## src/rtl/entity_physics_pkg.sv

```systemverilog
// rtl/entity_physics_pkg.sv - shared phase encoding, collision bit indices and packed state layout
package physics_pkg;

  typedef enum logic [1:0] {
    PH_GROUND = 2'd0,
    PH_RISE   = 2'd1,
    PH_FALL   = 2'd2
  } phase_t;

  localparam int COL_LEFT  = 0;
  localparam int COL_BOT   = 1;
  localparam int COL_RIGHT = 2;
  localparam int COL_TOP   = 3;

  // Packed state is {x, y, xSpeed, ySpeed, xDir, yDir}, LSB first from yDir.
  localparam int OFF_YDIR = 0;
  localparam int OFF_XDIR = 1;
  localparam int OFF_YSPD = 2;

  function automatic int off_xspd(int spd_w);
    return OFF_YSPD + spd_w;
  endfunction

  function automatic int off_y(int spd_w);
    return OFF_YSPD + 2 * spd_w;
  endfunction

  function automatic int off_x(int pos_w, int spd_w);
    return off_y(spd_w) + pos_w;
  endfunction

  function automatic int state_w(int pos_w, int spd_w);
    return 2 * pos_w + 2 * spd_w + 2;
  endfunction

endpackage

```

## src/rtl/entity_physics_if.sv

```systemverilog
// rtl/entity_physics_if.sv - per-entity control/collision inputs and packed state outputs
interface entity_physics_if
  import physics_pkg::*;
#(
  parameter int POS_W = 10,
  parameter int SPD_W = 5
);
  localparam int STATE_W = state_w(POS_W, SPD_W);

  logic               jump_r;
  logic               jump_held;
  logic [3:0]         col;
  logic [STATE_W-1:0] init_state;
  logic [STATE_W-1:0] entity_state;
  logic               airborne;
  logic [1:0]         phase;

  modport master (
    output jump_r, jump_held, col, init_state,
    input  entity_state, airborne, phase
  );

  modport slave (
    input  jump_r, jump_held, col, init_state,
    output entity_state, airborne, phase
  );
endinterface

```

## src/rtl/entity_physics_grid_snap.sv

```systemverilog
// rtl/entity_physics_grid_snap.sv - pushes a colliding coordinate back to the tile boundary
module grid_snap #(
  parameter int W         = 10,
  parameter int TILE_LOG2 = 5,
  parameter int LOW_EXTRA = 0
) (
  input  logic [W-1:0] pos_nxt,
  input  logic [W-1:0] origin,
  input  logic         dir_hi,
  output logic [W-1:0] snapped
);
  localparam logic [W-1:0] TILE = W'(1 << TILE_LOG2);
  localparam logic [W-1:0] MASK = TILE - W'(1);
  localparam logic [W-1:0] BIAS = W'(LOW_EXTRA);

  logic [W-1:0] tile_off;

  assign tile_off = (pos_nxt - origin) & MASK;

  // Increasing-side hits land one pixel short of the tile; decreasing-side hits move into the next tile.
  assign snapped = dir_hi ? (pos_nxt - tile_off - W'(1))
                          : (pos_nxt + (TILE - tile_off - BIAS));
endmodule

```

## src/rtl/entity_physics.sv

```systemverilog
// rtl/entity_physics.sv - per-entity kinematics FSM; optional ENTITY_PHYSICS_VARIABLE_JUMP_EN adds short hops
module entity_physics
  import physics_pkg::*;
#(
  parameter int POS_W     = 10,
  parameter int SPD_W     = 5,
  parameter int GRAVITY   = 1,
  parameter int JUMP_SPD  = 17,
  parameter int MAX_FALL  = 16,
  parameter int TILE_LOG2 = 5,
  parameter int ORG_X     = 144,
  parameter int ORG_Y     = 35,
  parameter int JUMP_BUF  = 4,
  parameter int CUT_SPD   = 4
) (
  input logic            sim_clk,
  input logic            reset_n,
  entity_physics_if.slave bus
);
  localparam int XS_OFF = off_xspd(SPD_W);
  localparam int Y_OFF  = off_y(SPD_W);
  localparam int X_OFF  = off_x(POS_W, SPD_W);
  localparam int JB_W   = (JUMP_BUF < 2) ? 1 : $clog2(JUMP_BUF + 1);
`ifdef ENTITY_PHYSICS_VARIABLE_JUMP_EN
  localparam logic VAR_JUMP = 1'b1;
`else
  localparam logic VAR_JUMP = 1'b0;
`endif

  logic [POS_W-1:0] x, y;
  logic [SPD_W-1:0] xspd, yspd;
  logic             xdir, ydir;
  phase_t           phase;
  logic             airborne_q;
  logic [JB_W-1:0]  jcnt;

  logic [POS_W-1:0] x_nxt, y_nxt, x_snap, y_snap;
  logic [SPD_W:0]   fall_sum;
  logic [SPD_W-1:0] fall_spd, rise_base;
  logic [JB_W-1:0]  jcnt_nxt;
  logic             hcol, pending;

  assign x_nxt = xdir ? (x + POS_W'(xspd)) : (x - POS_W'(xspd));
  assign y_nxt = ydir ? (y - POS_W'(yspd)) : (y + POS_W'(yspd));

  assign fall_sum = {1'b0, yspd} + (SPD_W+1)'(GRAVITY);
  assign fall_spd = (fall_sum > (SPD_W+1)'(MAX_FALL)) ? SPD_W'(MAX_FALL) : fall_sum[SPD_W-1:0];

  // Releasing the button mid-rise caps the speed before gravity is taken off.
  assign rise_base = (VAR_JUMP && !bus.jump_held && (yspd > SPD_W'(CUT_SPD))) ? SPD_W'(CUT_SPD) : yspd;

  assign hcol     = bus.col[COL_LEFT] | bus.col[COL_RIGHT];
  assign pending  = bus.jump_r | (jcnt != '0);
  assign jcnt_nxt = bus.jump_r ? JB_W'(JUMP_BUF) : ((jcnt != '0) ? (jcnt - JB_W'(1)) : '0);

  grid_snap #(.W(POS_W), .TILE_LOG2(TILE_LOG2), .LOW_EXTRA(0)) u_snap_x (
    .pos_nxt (x_nxt),
    .origin  (POS_W'(ORG_X)),
    .dir_hi  (xdir),
    .snapped (x_snap)
  );

  grid_snap #(.W(POS_W), .TILE_LOG2(TILE_LOG2), .LOW_EXTRA(1)) u_snap_y (
    .pos_nxt (y_nxt),
    .origin  (POS_W'(ORG_Y)),
    .dir_hi  (bus.col[COL_BOT]),
    .snapped (y_snap)
  );

  always_ff @(posedge sim_clk) begin
    if (!reset_n) begin
      x          <= bus.init_state[X_OFF +: POS_W];
      y          <= bus.init_state[Y_OFF +: POS_W];
      xspd       <= bus.init_state[XS_OFF +: SPD_W];
      yspd       <= bus.init_state[OFF_YSPD +: SPD_W];
      xdir       <= bus.init_state[OFF_XDIR];
      ydir       <= bus.init_state[OFF_YDIR];
      phase      <= PH_FALL;
      airborne_q <= 1'b1;
      jcnt       <= '0;
    end else begin
      x    <= hcol ? x_snap : x_nxt;
      xdir <= hcol ? ~xdir : xdir;
      y    <= y_nxt;
      jcnt <= jcnt_nxt;

      case (phase)
        PH_GROUND: begin
          if (pending) begin
            yspd       <= SPD_W'(JUMP_SPD);
            ydir       <= 1'b1;
            phase      <= PH_RISE;
            airborne_q <= 1'b1;
            jcnt       <= '0;
          end else begin
            yspd <= '0;
            if (!bus.col[COL_BOT]) begin
              phase      <= PH_FALL;
              airborne_q <= 1'b1;
            end
          end
        end
        PH_RISE: begin
          if (rise_base > SPD_W'(GRAVITY)) begin
            yspd <= rise_base - SPD_W'(GRAVITY);
          end else begin
            yspd  <= '0;
            ydir  <= 1'b0;
            phase <= PH_FALL;
          end
        end
        default: begin
          yspd <= fall_spd;
          ydir <= 1'b0;
        end
      endcase

      // Vertical collisions override the FSM, and so also override a same-tick jump.
      if (bus.col[COL_BOT] && (phase != PH_GROUND)) begin
        y          <= y_snap;
        yspd       <= '0;
        phase      <= PH_GROUND;
        airborne_q <= 1'b0;
      end else if (bus.col[COL_TOP] && !bus.col[COL_BOT]) begin
        y          <= y_snap;
        yspd       <= '0;
        ydir       <= 1'b0;
        phase      <= PH_FALL;
        airborne_q <= 1'b1;
      end
    end
  end

  assign bus.entity_state = {x, y, xspd, yspd, xdir, ydir};
  assign bus.phase        = phase;
  assign bus.airborne     = airborne_q;
endmodule

```

## src/flat_wrapper.sv

```systemverilog
// flat-port wrapper written by rule: the top's interface ports become plain ports
module entity_physics_flat import physics_pkg::*;
#(
  parameter int POS_W     = 10,
  parameter int SPD_W     = 5,
  parameter int GRAVITY   = 1,
  parameter int JUMP_SPD  = 17,
  parameter int MAX_FALL  = 16,
  parameter int TILE_LOG2 = 5,
  parameter int ORG_X     = 144,
  parameter int ORG_Y     = 35,
  parameter int JUMP_BUF  = 4,
  parameter int CUT_SPD   = 4
)
  (sim_clk, reset_n, bus_jump_r, bus_jump_held, bus_col, bus_init_state, bus_entity_state, bus_airborne, bus_phase);
  entity_physics_if #(.POS_W(POS_W), .SPD_W(SPD_W)) bus_i ();
  input logic sim_clk;
  input logic reset_n;
  input wire logic [$bits(bus_i.jump_r)-1:0] bus_jump_r;
  input wire logic [$bits(bus_i.jump_held)-1:0] bus_jump_held;
  input wire logic [$bits(bus_i.col)-1:0] bus_col;
  input wire logic [$bits(bus_i.init_state)-1:0] bus_init_state;
  output wire logic [$bits(bus_i.entity_state)-1:0] bus_entity_state;
  output wire logic [$bits(bus_i.airborne)-1:0] bus_airborne;
  output wire logic [$bits(bus_i.phase)-1:0] bus_phase;
  assign bus_i.jump_r = bus_jump_r;
  assign bus_i.jump_held = bus_jump_held;
  assign bus_i.col = bus_col;
  assign bus_i.init_state = bus_init_state;
  assign bus_entity_state = bus_i.entity_state;
  assign bus_airborne = bus_i.airborne;
  assign bus_phase = bus_i.phase;
  entity_physics #(.POS_W(POS_W), .SPD_W(SPD_W), .GRAVITY(GRAVITY), .JUMP_SPD(JUMP_SPD), .MAX_FALL(MAX_FALL), .TILE_LOG2(TILE_LOG2), .ORG_X(ORG_X), .ORG_Y(ORG_Y), .JUMP_BUF(JUMP_BUF), .CUT_SPD(CUT_SPD)) u_core (.sim_clk(sim_clk), .reset_n(reset_n), .bus(bus_i));
endmodule
```

## config.mk

```make
export PLATFORM = asap7
export DESIGN_NAME = entity_physics_flat
export DESIGN_NICKNAME = d
export VERILOG_FILES = /design/src/rtl/entity_physics_pkg.sv /design/src/rtl/entity_physics_if.sv /design/src/rtl/entity_physics_grid_snap.sv /design/src/rtl/entity_physics.sv /design/src/flat_wrapper.sv
export SDC_FILE = /design/constraint.sdc
export NUM_CORES = 1
export LEC_CHECK = 0
export ABC_AREA = 1
export BUFFER_PORTS_ARGS = -buffer_cell BUFx4_ASAP7_75t_R
export CORE_ASPECT_RATIO = 1.25
export CORE_MARGIN = 1.5
export CORE_UTILIZATION = 30
export CORNER = TC
export DETAILED_ROUTE_END_ITERATION = 12
export GPL_ROUTABILITY_DRIVEN = 0
export PLACE_DENSITY = 0.5
export SLEW_MARGIN = 25
export SYNTH_ARGS = -nofsm -noshare
export SYNTH_HDL_FRONTEND = slang
export SYNTH_SLANG_ARGS = --single-unit
```

## constraint.sdc

```tcl
# times in ps, capacitances in fF
create_clock -name sim_clk -period 462 [get_ports sim_clk]
set_input_delay 46.2 -clock sim_clk [delete_from_list [all_inputs] [get_ports sim_clk]]
set_output_delay 46.2 -clock sim_clk [all_outputs]
set_load 5 [all_outputs]
```

==> qor.yml, run 1 <==
slew_violations: 0
hold_start: "bus_init_state[29]"
p_sw_share_pct: 47.0
vias: 4234
synth_area_leaders: "DFFHQNx1 20%, NOR2x1 10%, AOI21x1 8.7%"
clockPowerShare_pct: 8.8
fin_nets: 648
pwr-share-seq_pct: 18.6
fin_skew_ps: 2.99
rsz0062_at_grt: "yes"
crit_fanout: 3
dr_wl_m3_um: 644
dp_slack_ps: -22.2
hp-class: "in -> reg"
fin_crit_ps: 461
p_comb_share_pct: 72.6
overflow: 0
yosysTopAreaCellShare_pct: 20.2
syn_inst: 492
clkTransAtPathRegs_ps: 24
first_global_vias: 4193
status: "finished, final reports clean"
cts_tree: "built"
finish.utilization_pct: 38.9
tightestPinTransition_ps: 122
drive_gt1_share_pct: 34.8
synth.net_count: 537
wl_per_cell_um: 1.80
drv_cap: 0
synth_area_um2: 54.9
grt_usage_pct: 5.87
ys.flop_type: "DFFHQNx1"
synth_seq_cells: 38
multi_input_area_um2: 38.4
insertedDiodeCount: 0
regToRegStartpoint: "u_core.xspd[1]"
fill_cells: 914
cp_top_family: "simple AND/OR/NAND/NOR gates"
dp.cells: 694
setup_viol: 0
critPathRequiredTime_ps: 508
synth_area_per_cell_um2: 0.111
die_h_um: 18.1
critPathKind: "reg -> reg"
peakVddDrop_mv: 2.64
clock_latency_ps: 58
slew_headroom_pct: 62.0
io_pins: 75
core.rowCount: 55
crit_path_start_kind: "register"
fmax_mhz: 2170
wl_m4_um: 95
end_kind: "register"
cts.sinks: 38
die-area_um2: 273
power_switching_mw: 0.375
dp_hpwl_mm: 1.08
start_util_pct: 30.7
hold_buffers: 0
regArea_um2: 11.1
power.leakage_nw: 54.2
antenna_left: 0
fin_cells: 714
wl_m2_um: 515
core_um2: 179
crit_chain: "NAND2x1, NAND2x1, AO21x1, OAI21x1, FAx1, OR2x2, AOI21x1, AOI21x1, OAI21x1, NAND2x1, FAx1, BUFx3, AND2x4, NAND3x2, AO21x1, XOR2x2, AOI21x1"
timing.final.crit_share_pct: 99.9
synth.distinct_cells: 37
root_buffer: "BUFx4"
die_x_um: 15.1
grt_max_degree: 20
area_delta_synth_final_pct: 26.9
dr.first_iter.drc_count: 61
numCtsBuffers: 5
power_density_mw_per_mm2: 11500
yosys.area.top_type: "DFFHQNx1"
ys_seq_area_share_pct: 20.2
arrival_ps: 507
via_per_inst: 5.93
internal_power_mw: 0.422
cp-startpoint: "u_core.xspd[1]"
cts.path.max_buffers: 2
grt_pass1_wl_mm: 2.05
synth_warnings: 1
drc: 0
crit_slowest_cell: "DFFHQNx1"
route.top_layer_used: "M5"
hold_violations: 0
drt_pass1_iterations: 4
cpPeakStageDelay_ps: 58
path_buf_inv: 1
async_flop_share_pct: 0
drt_wl_total_mm: 1.28
fin_ws_ps: 0.599
port_buffers: 73
cts_max_level: 2
cells in the mapped netlist, drive strengths merged (2+ instances only):
library cell,instances
NAND2,55
AND3,7
AND2,14
AND5,2
AO32,12
XNOR2,3
DFFHQN,38
AO21,37
NOR3,4
OAI21,38
AO22,2
AOI21,41
OR2,3
AOI211,2
OR3,3
XOR2,24
NAND3,12
AOI22,2
BUF,18
NOR2,68
OA21,8
INV,90
FA,5
registers in the layout (all words and copies together) (netlist names):
| register | flops |
|---|---|
| u_core.bus.airborne | 1 |
| u_core.bus.phase | 2 |
| u_core.ydir | 1 |
| u_core.jcnt | 3 |
| u_core.rise_base | 5 |
| u_core.xspd | 5 |
| u_core.y | 10 |
| u_core.x | 10 |
| u_core.xdir | 1 |
worst paths after layout:
kind	cells after the start	slack, ps	to
worst max register to register	17	0.6	u_core.x[8]
worst max-delay path	17	0.6	u_core.x[8]
worst min-delay path	3	12	u_core.x[7]
worst min register to register	2	70	u_core.bus.airborne
per-layer routing:
layer,up-vias,GRT usage (%)
M4,24,2.22
M5,0,1.24
M7,-,0
M6,0,0
M3,153,12.3
M2,2267,12.6
M1,1790,-
logic make-up (layout without fill, tap and decap cells):
logic type	after synthesis	in the layout	share of synthesized area, %
and+or+nand+nor	169	169	30.4
AOI/OAI and AO/OA	145	145	29.2
buffers and inverters	108	220	10.4
DFF	38	38	20.2
xor gates and xnor gates	27	27	7.92
adders and majority gates	5	5	1.86
power by group through the flow:
stage	clock network, mW	registers (mW)	logic, mW
after global routing	0.0753	0.150	0.606
after floorplan	0	0.149	0.449
final	0.0701	0.148	0.579
after CTS	0.0722	0.149	0.566
after global placement	0	0.153	0.554
after detailed placement	0	0.153	0.557
final cells by class:
cell class              count  area share [%]
clock buffers               8            1.30
well taps                 110            4.61
inverters                  90            6.03
flip-flops and latches     38            15.9
repair buffers            122            16.9
multi-input cells         346            55.2
placed cells by master, fill, tap and decap left out, types with 2 or more instances in the layout:
cell type / n
BUFx4: 78
INVx2: 9
AOI21x1: 41
INVx1: 78
XOR2x2: 23
NAND3x1: 11
AND2x2: 12
NOR2x1: 61
NAND2x2: 6
XNOR2x2: 3
DFFHQNx1: 38
OR3x1: 3
OAI21x1: 38
OR2x2: 3
AND5x1: 2
AO32x1: 12
AOI22x1: 2
NOR3x1: 4
OA21x2: 8
NOR2x2: 7
AND3x1: 6
AO22x1: 2
AND2x4: 2
AO21x1: 36
FAx1: 5
NAND2x1: 49
AOI211x1: 2
BUFx3: 48
per-stage QoR:
| step | total power, mW | cell area (um^2) | hold WS (ps) | setup TNS [ps] |
|---|---|---|---|---|
| final | 0.797 | 69.6 | 11.9 | 0 |
| after global routing | 0.832 | 69.6 | 7.69 | -76.9 |
| after CTS | 0.787 | 68.6 | 9.31 | 0 |
| after detailed placement | 0.710 | 67.2 | 70.1 | -58.2 |
| after global placement | 0.707 | 67.2 | 69.4 | -45.2 |
| after floorplan | 0.599 | 55.0 | 50.7 | -139 |
repair_timing:
| action | 4_1_cts | 5_1_grt |
|---|---|---|
| pin swaps | 8 | 15 |
| setup buffers | 5 | 7 |
| setup endpoints to repair | 6 | 8 |
| resized for setup | 0 | 7 |
worst reg2reg max path: cells and delay by family, from the launching register on:
kind,cells,stage delay (ps)
compound gates,7,122
xor+xnor,1,28
fa+ha+maj,2,83
buf+inv,1,29
flops,1,58
simple gates,6,131
Power figures use the tool's default switching activity.
==> run 2: changes to the inputs <==
- PLACE_DENSITY: 0.5 -> 0.48
- clock period: 462 -> 460 ps (I/O delays scaled with it)
==> run 2 against run 1 <==
First-iteration DRC count grew 4.9%. Utilization barely moved. Wire length up 0.94%. Die area did not move.
==> qor.yml, run 2 (same netlist as run 1, synthesis figures left out) <==
numCtsBuffers: 5  # unchanged
cpPeakStageDelay_ps: 59  # about the same
arrival_ps: 502  # -6 ps
path_buf_inv: 1  # unchanged
fin_nets: 647  # -0.15%
crit_path_start_kind: "register"
antenna_left: 0  # unchanged
drt_pass1_iterations: 4  # unchanged
insertedDiodeCount: 0  # unchanged
die_x_um: 15.1  # unchanged
cts_max_level: 2  # unchanged
slew_violations: 0  # unchanged
core_um2: 179  # unchanged
area_delta_synth_final_pct: 27.1
die_h_um: 18.1  # unchanged
first_global_vias: 4161  # -0.76%
wl_per_cell_um: 1.82  # +1.1%
cts.sinks: 38  # unchanged
tightestPinTransition_ps: 123  # +1.71 ps
overflow: 0  # unchanged
clkTransAtPathRegs_ps: 25  # about the same
placed_area_um2: 67.1  # -0.13%
hold_buffers: 0  # unchanged
dp_slack_ps: -23.7  # -1.52 ps
dp_hpwl_mm: 1.08  # -0.21%
dr.first_iter.drc_count: 64  # +4.9%
grt_pass1_wl_mm: 2.05  # about the same
power_density_mw_per_mm2: 11500  # +0.37%
hold_violations: 0  # unchanged
fill_cells: 947  # +3.6%
io_pins: 75  # unchanged
setup_viol: 0  # unchanged
dp.cells: 691  # -0.43%
rsz0062_at_grt: "yes"
fin_ws_ps: 5.10  # +4.51 ps
drt_wl_total_mm: 1.30  # +0.94%
mostFrequentLayoutCell: "BUFx4"
slew_headroom_pct: 61.4  # -0.53 points
timing.final.crit_share_pct: 98.9  # -0.98 points
grt_max_degree: 22  # +10%
drv_cap: 0  # unchanged
crit_chain: "NAND2x1, NAND2x1, AO21x1, OAI21x1, FAx1, OR2x2, AOI21x1, AOI21x1, OAI21x1, NAND2x1, FAx1, BUFx3, AND2x4, NAND3x2, AO21x1, XOR2x2, AOI21x1"
hp-class: "in -> reg"
vias: 4216  # -0.43%
mostFrequentLayoutCells: "78 x BUFx4, 74 x INVx1, 61 x NOR2x1, 49 x NAND2x1, 45 x BUFx3"
core.rowCount: 55  # unchanged
die-area_um2: 273  # unchanged
cp_top_family: "simple AND/OR/NAND/NOR gates"
fin_crit_ps: 455  # -6.51 ps
cts.path.max_buffers: 2  # unchanged
critPathRequiredTime_ps: 507  # about the same
grt_usage_pct: 5.91  # +0.033 points
crit_slowest_cell: "DFFHQNx1"
status: "finished, final reports clean"
finish.utilization_pct: 39.0  # +0.049 points
fin_skew_ps: 3.00  # +0.0143 ps
peakVddDrop_mv: 2.55  # -3.3%
power_mw: 0.801  # +0.49%
cts_tree: "built"
start_util_pct: 30.7  # unchanged
port_buffers: 73  # unchanged
critPathKind: "reg -> reg"
via_per_inst: 5.91  # -0.29%
drc: 0  # unchanged
root_buffer: "BUFx4"
largestRegisters: "u_core.x x10, u_core.y x10"
drive_gt1_share_pct: 35.3  # +0.56 points
fin_area_um2: 69.7  # +0.13%
fin_cells: 713  # -0.14%
end_kind: "register"
clock_latency_ps: 59  # about the same
power.leakage_nw: 54.4  # +0.32%
fmax_mhz: 2200  # +1.4%
crit_fanout: 3  # unchanged
## run 2: what timing repair did
action                                  CTS  global route
endpoints found under the setup margin    6             9
pin swaps                                14            19
resized for setup                         3             8
setup buffers                             6             8
## run 2: worst paths after layout
path	slack [ps]	startpoint	depth (start not counted)	end
setup / recovery	5	u_core.xspd[0]	17	u_core.x[8]
hold / removal	11	bus_init_state[30]	3	u_core.x[8]
setup reg to reg	5	u_core.xspd[0]	17	u_core.x[8]
hold reg to reg	69	u_core.bus.airborne	2	u_core.bus.airborne
## run 2: layout make-up
cell class	count	area, um^2	share of cell area [%]
repair buffers	121	11.8	17.0
flip-flops and latches	38	11.1	15.9
multi-input cells	346	38.4	55.1
well taps	110	3.21	4.60
clock buffers	8	0.904	1.30
inverters	90	4.26	6.11
## run 2: per-layer routing
layer	track usage, %	wire length (um)	up-vias
M1	-	-	1787
M2	12.4	507	2258
M3	12.5	658	144
M4	2.19	96	27
M5	1.35	33	0
M6	0	0	0
M7	0	0	-
## run 2: metrics by stage
stage,TNS [ps],hold WS [ps]
after floorplan,-148,50.5
after detailed placement,-61.8,69.8
after global routing,-74.2,6.89
final,0,11.0
after global placement,-51.5,69.7
after CTS,0,8.31
## run 2: where the power goes
part | switching (mW) | leakage, nW | internal (mW)
sequential | 0.0210 | 8.68 | 0.128
combinational | 0.321 | 44.6 | 0.260
clock | 0.0366 | 1.11 | 0.0349
total | 0.379 | 54.4 | 0.423
## run 2: worst reg2reg max path, stage by stage (launching register included)
cell and delay [ps]:
DFFHQNx1 59, NAND2x1 23, NAND2x1 14, AO21x1 27
OAI21x1 11, FAx1 26, OR2x2 32, AOI21x1 14
AOI21x1 14, OAI21x1 18, NAND2x1 18, FAx1 55
BUFx3 29, AND2x4 24, NAND3x2 18, AO21x1 22
XOR2x2 28, AOI21x1 11
==> run 3: changes to the inputs <==
- CORE_MARGIN: 1.5 -> 2
==> run 3 against run 2 <==
Sequential power about the same. Total power is 0.32% lower. Count of clock-buffer cells in the layout stayed put. First-iteration DRC count up 58%. Die area increased by 13%. Non-clock buffer count did not move. Combinational power is essentially flat. Clock skew is 0.92 ps higher.
==> qor.yml, run 3 (same netlist as run 1, synthesis figures left out) <==
status: "finished, final reports clean"
first_global_vias: 4179  # +0.43%
wl_m4_um: 110  # +15%
mostFrequentLayoutCells: "78 x BUFx4, 76 x INVx1, 61 x NOR2x1, 49 x NAND2x1, 47 x BUFx3"
route.top_layer_used: "M5"
drive_gt1_share_pct: 35.0  # -0.33 points
port_buffers: 73  # unchanged
fin_nets: 647  # unchanged
p_comb_share_pct: 72.5  # about the same
fin_cells: 713  # unchanged
fill_cells: 962  # +1.6%
setup_viol: 0  # unchanged
dr_wl_m3_um: 661  # +0.46%
multi_input_area_um2: 38.4  # unchanged
power_density_mw_per_mm2: 11500  # -0.11%
cpPeakStageDelay_ps: 58  # about the same
setup_tns_ps: 0  # unchanged
area_delta_synth_final_pct: 26.8
critPathKind: "reg -> reg"
power_switching_mw: 0.378  # about the same
dr.first_iter.drc_count: 101  # +58%
rsz0062_at_grt: "yes"
power_mw: 0.799  # -0.32%
dp.cells: 693  # +0.29%
numCtsBuffers: 5  # unchanged
largestRegisters: "u_core.x x10, u_core.y x10"
hold_buffers: 0  # unchanged
critPathRequiredTime_ps: 507  # about the same
crit_fanout: 3  # unchanged
drt_wl_total_mm: 1.33  # +2.7%
core_um2: 179  # unchanged
root_buffer: "BUFx4"
antenna_left: 0  # unchanged
wl_m2_um: 523  # +3.2%
overflow: 0  # unchanged
drv_cap: 0  # unchanged
clock_latency_ps: 59  # about the same
clockPowerShare_pct: 8.9  # about the same
peakVddDrop_mv: 2.22  # -13%
dp_hpwl_mm: 1.13  # +4.5%
p_sw_share_pct: 47.4  # +0.12 points
vias: 4262  # +1.1%
timing.final.crit_share_pct: 99.1  # +0.24 points
fin_skew_ps: 3.92  # +0.916 ps
wl_per_cell_um: 1.87  # +2.7%
drt_pass1_iterations: 3  # -1
crit_slowest_cell: "DFFHQNx1"
core.rowCount: 55  # unchanged
cts_tree: "built"
cts.path.max_buffers: 2  # unchanged
end_kind: "register"
io_pins: 75  # unchanged
die-area_um2: 308  # +13%
path_buf_inv: 1  # unchanged
arrival_ps: 503  # about the same
clkTransAtPathRegs_ps: 25  # about the same
hold_violations: 0  # unchanged
grt_max_degree: 21  # -4.5%
hp-class: "in -> reg"
power.leakage_nw: 54.1  # -0.54%
fin_crit_ps: 456  # +1.09 ps
cts_max_level: 2  # unchanged
fin_ws_ps: 4.02  # -1.09 ps
crit_chain: "NAND2x1, NAND2x1, AO21x1, OAI21x1, FAx1, OR2x2, AOI21x1, AOI21x1, OAI21x1, NAND2x1, FAx1, BUFx3, AND2x4, NAND3x2, AO21x1, XOR2x2, AOI21x1"
pwr-share-seq_pct: 18.6  # about the same
grt_pass1_wl_mm: 2.09  # +2.1%
insertedDiodeCount: 0  # unchanged
die_x_um: 16.1  # +6.6%
dp_slack_ps: -31.3  # -7.59 ps
die_h_um: 19.1  # +5.5%
regArea_um2: 11.1  # unchanged
grt_usage_pct: 5.30  # -0.60 points
mostFrequentLayoutCell: "BUFx4"
drc: 0  # unchanged
fmax_mhz: 2190  # -0.24%
internal_power_mw: 0.420  # -0.55%
cp_top_family: "simple AND/OR/NAND/NOR gates"
start_util_pct: 30.7  # unchanged
via_per_inst: 5.98  # +1.1%
crit_path_start_kind: "register"
tightestPinTransition_ps: 141  # +17.7 ps
slew_headroom_pct: 55.9  # -5.5 points
slew_violations: 0  # unchanged
cts.sinks: 38  # unchanged
run 3: cell types whose count changed in the layout (fill, tap and decap cells not counted):
cell / change
AND3x1: -1
AND3x2: +1
AO22x1: +1
AO22x2: -1
BUFx3: +2
BUFx6f: -2
INVx1: +2
INVx2: -2
run 3: worst reg2reg max path: cells and delay by family, from the launching register on:
family / cells / stage delay [ps]
compound gates: 7 / 119
xor+xnor: 1 / 28
fa+ha+maj: 2 / 81
buf+inv: 1 / 29
flops: 1 / 58
simple gates: 6 / 130
run 3: worst paths after layout:
check	slack, ps	cells past startpoint	to	start
max reg2reg	4	17	u_core.x[8]	u_core.xspd[0]
min	10	3	u_core.x[8]	bus_init_state[30]
min reg2reg	70	2	u_core.bus.airborne	u_core.bus.airborne
max	4	17	u_core.x[8]	u_core.xspd[0]
run 3: final cells by class:
class | instances | share of cell area [%]
multi-input cells | 346 | 55.3
clock buffers | 8 | 1.30
flip-flops and latches | 38 | 15.9
well taps | 110 | 4.61
repair buffers | 121 | 16.8
inverters | 90 | 6.08
run 3: metal layers:
layer	vias to the layer above	track usage (%)
M1	1787	-
M3	167	11.1
M2	2281	11.1
M6	0	0
M5	0	1.22
M4	27	2.20
M7	-	0
run 3: power by group through the flow:
stage	sequential (mW)	clock [mW]	combinational (mW)
after floorplan	0.150	0	0.451
after global placement	0.153	0	0.550
after detailed placement	0.153	0	0.552
after CTS	0.149	0.0726	0.565
after global routing	0.151	0.0755	0.608
final	0.149	0.0707	0.579
run 3: timing repair:
action / in CTS / in global routing
pin swaps: 15 / 17
gates resized for setup: 3 / 6
setup buffers: 5 / 7
setup endpoints to repair: 6 / 8
run 3: through the flow:
step	area, um^2	utilization [%]	hold WS, ps
floorplan	55.0	-	50.5
global placement	67.2	37.6	69.7
detailed placement	67.2	37.6	70.5
CTS	68.7	38.4	8.54
global route	69.6	38.9	6.70
finish	69.6	38.9	10.1
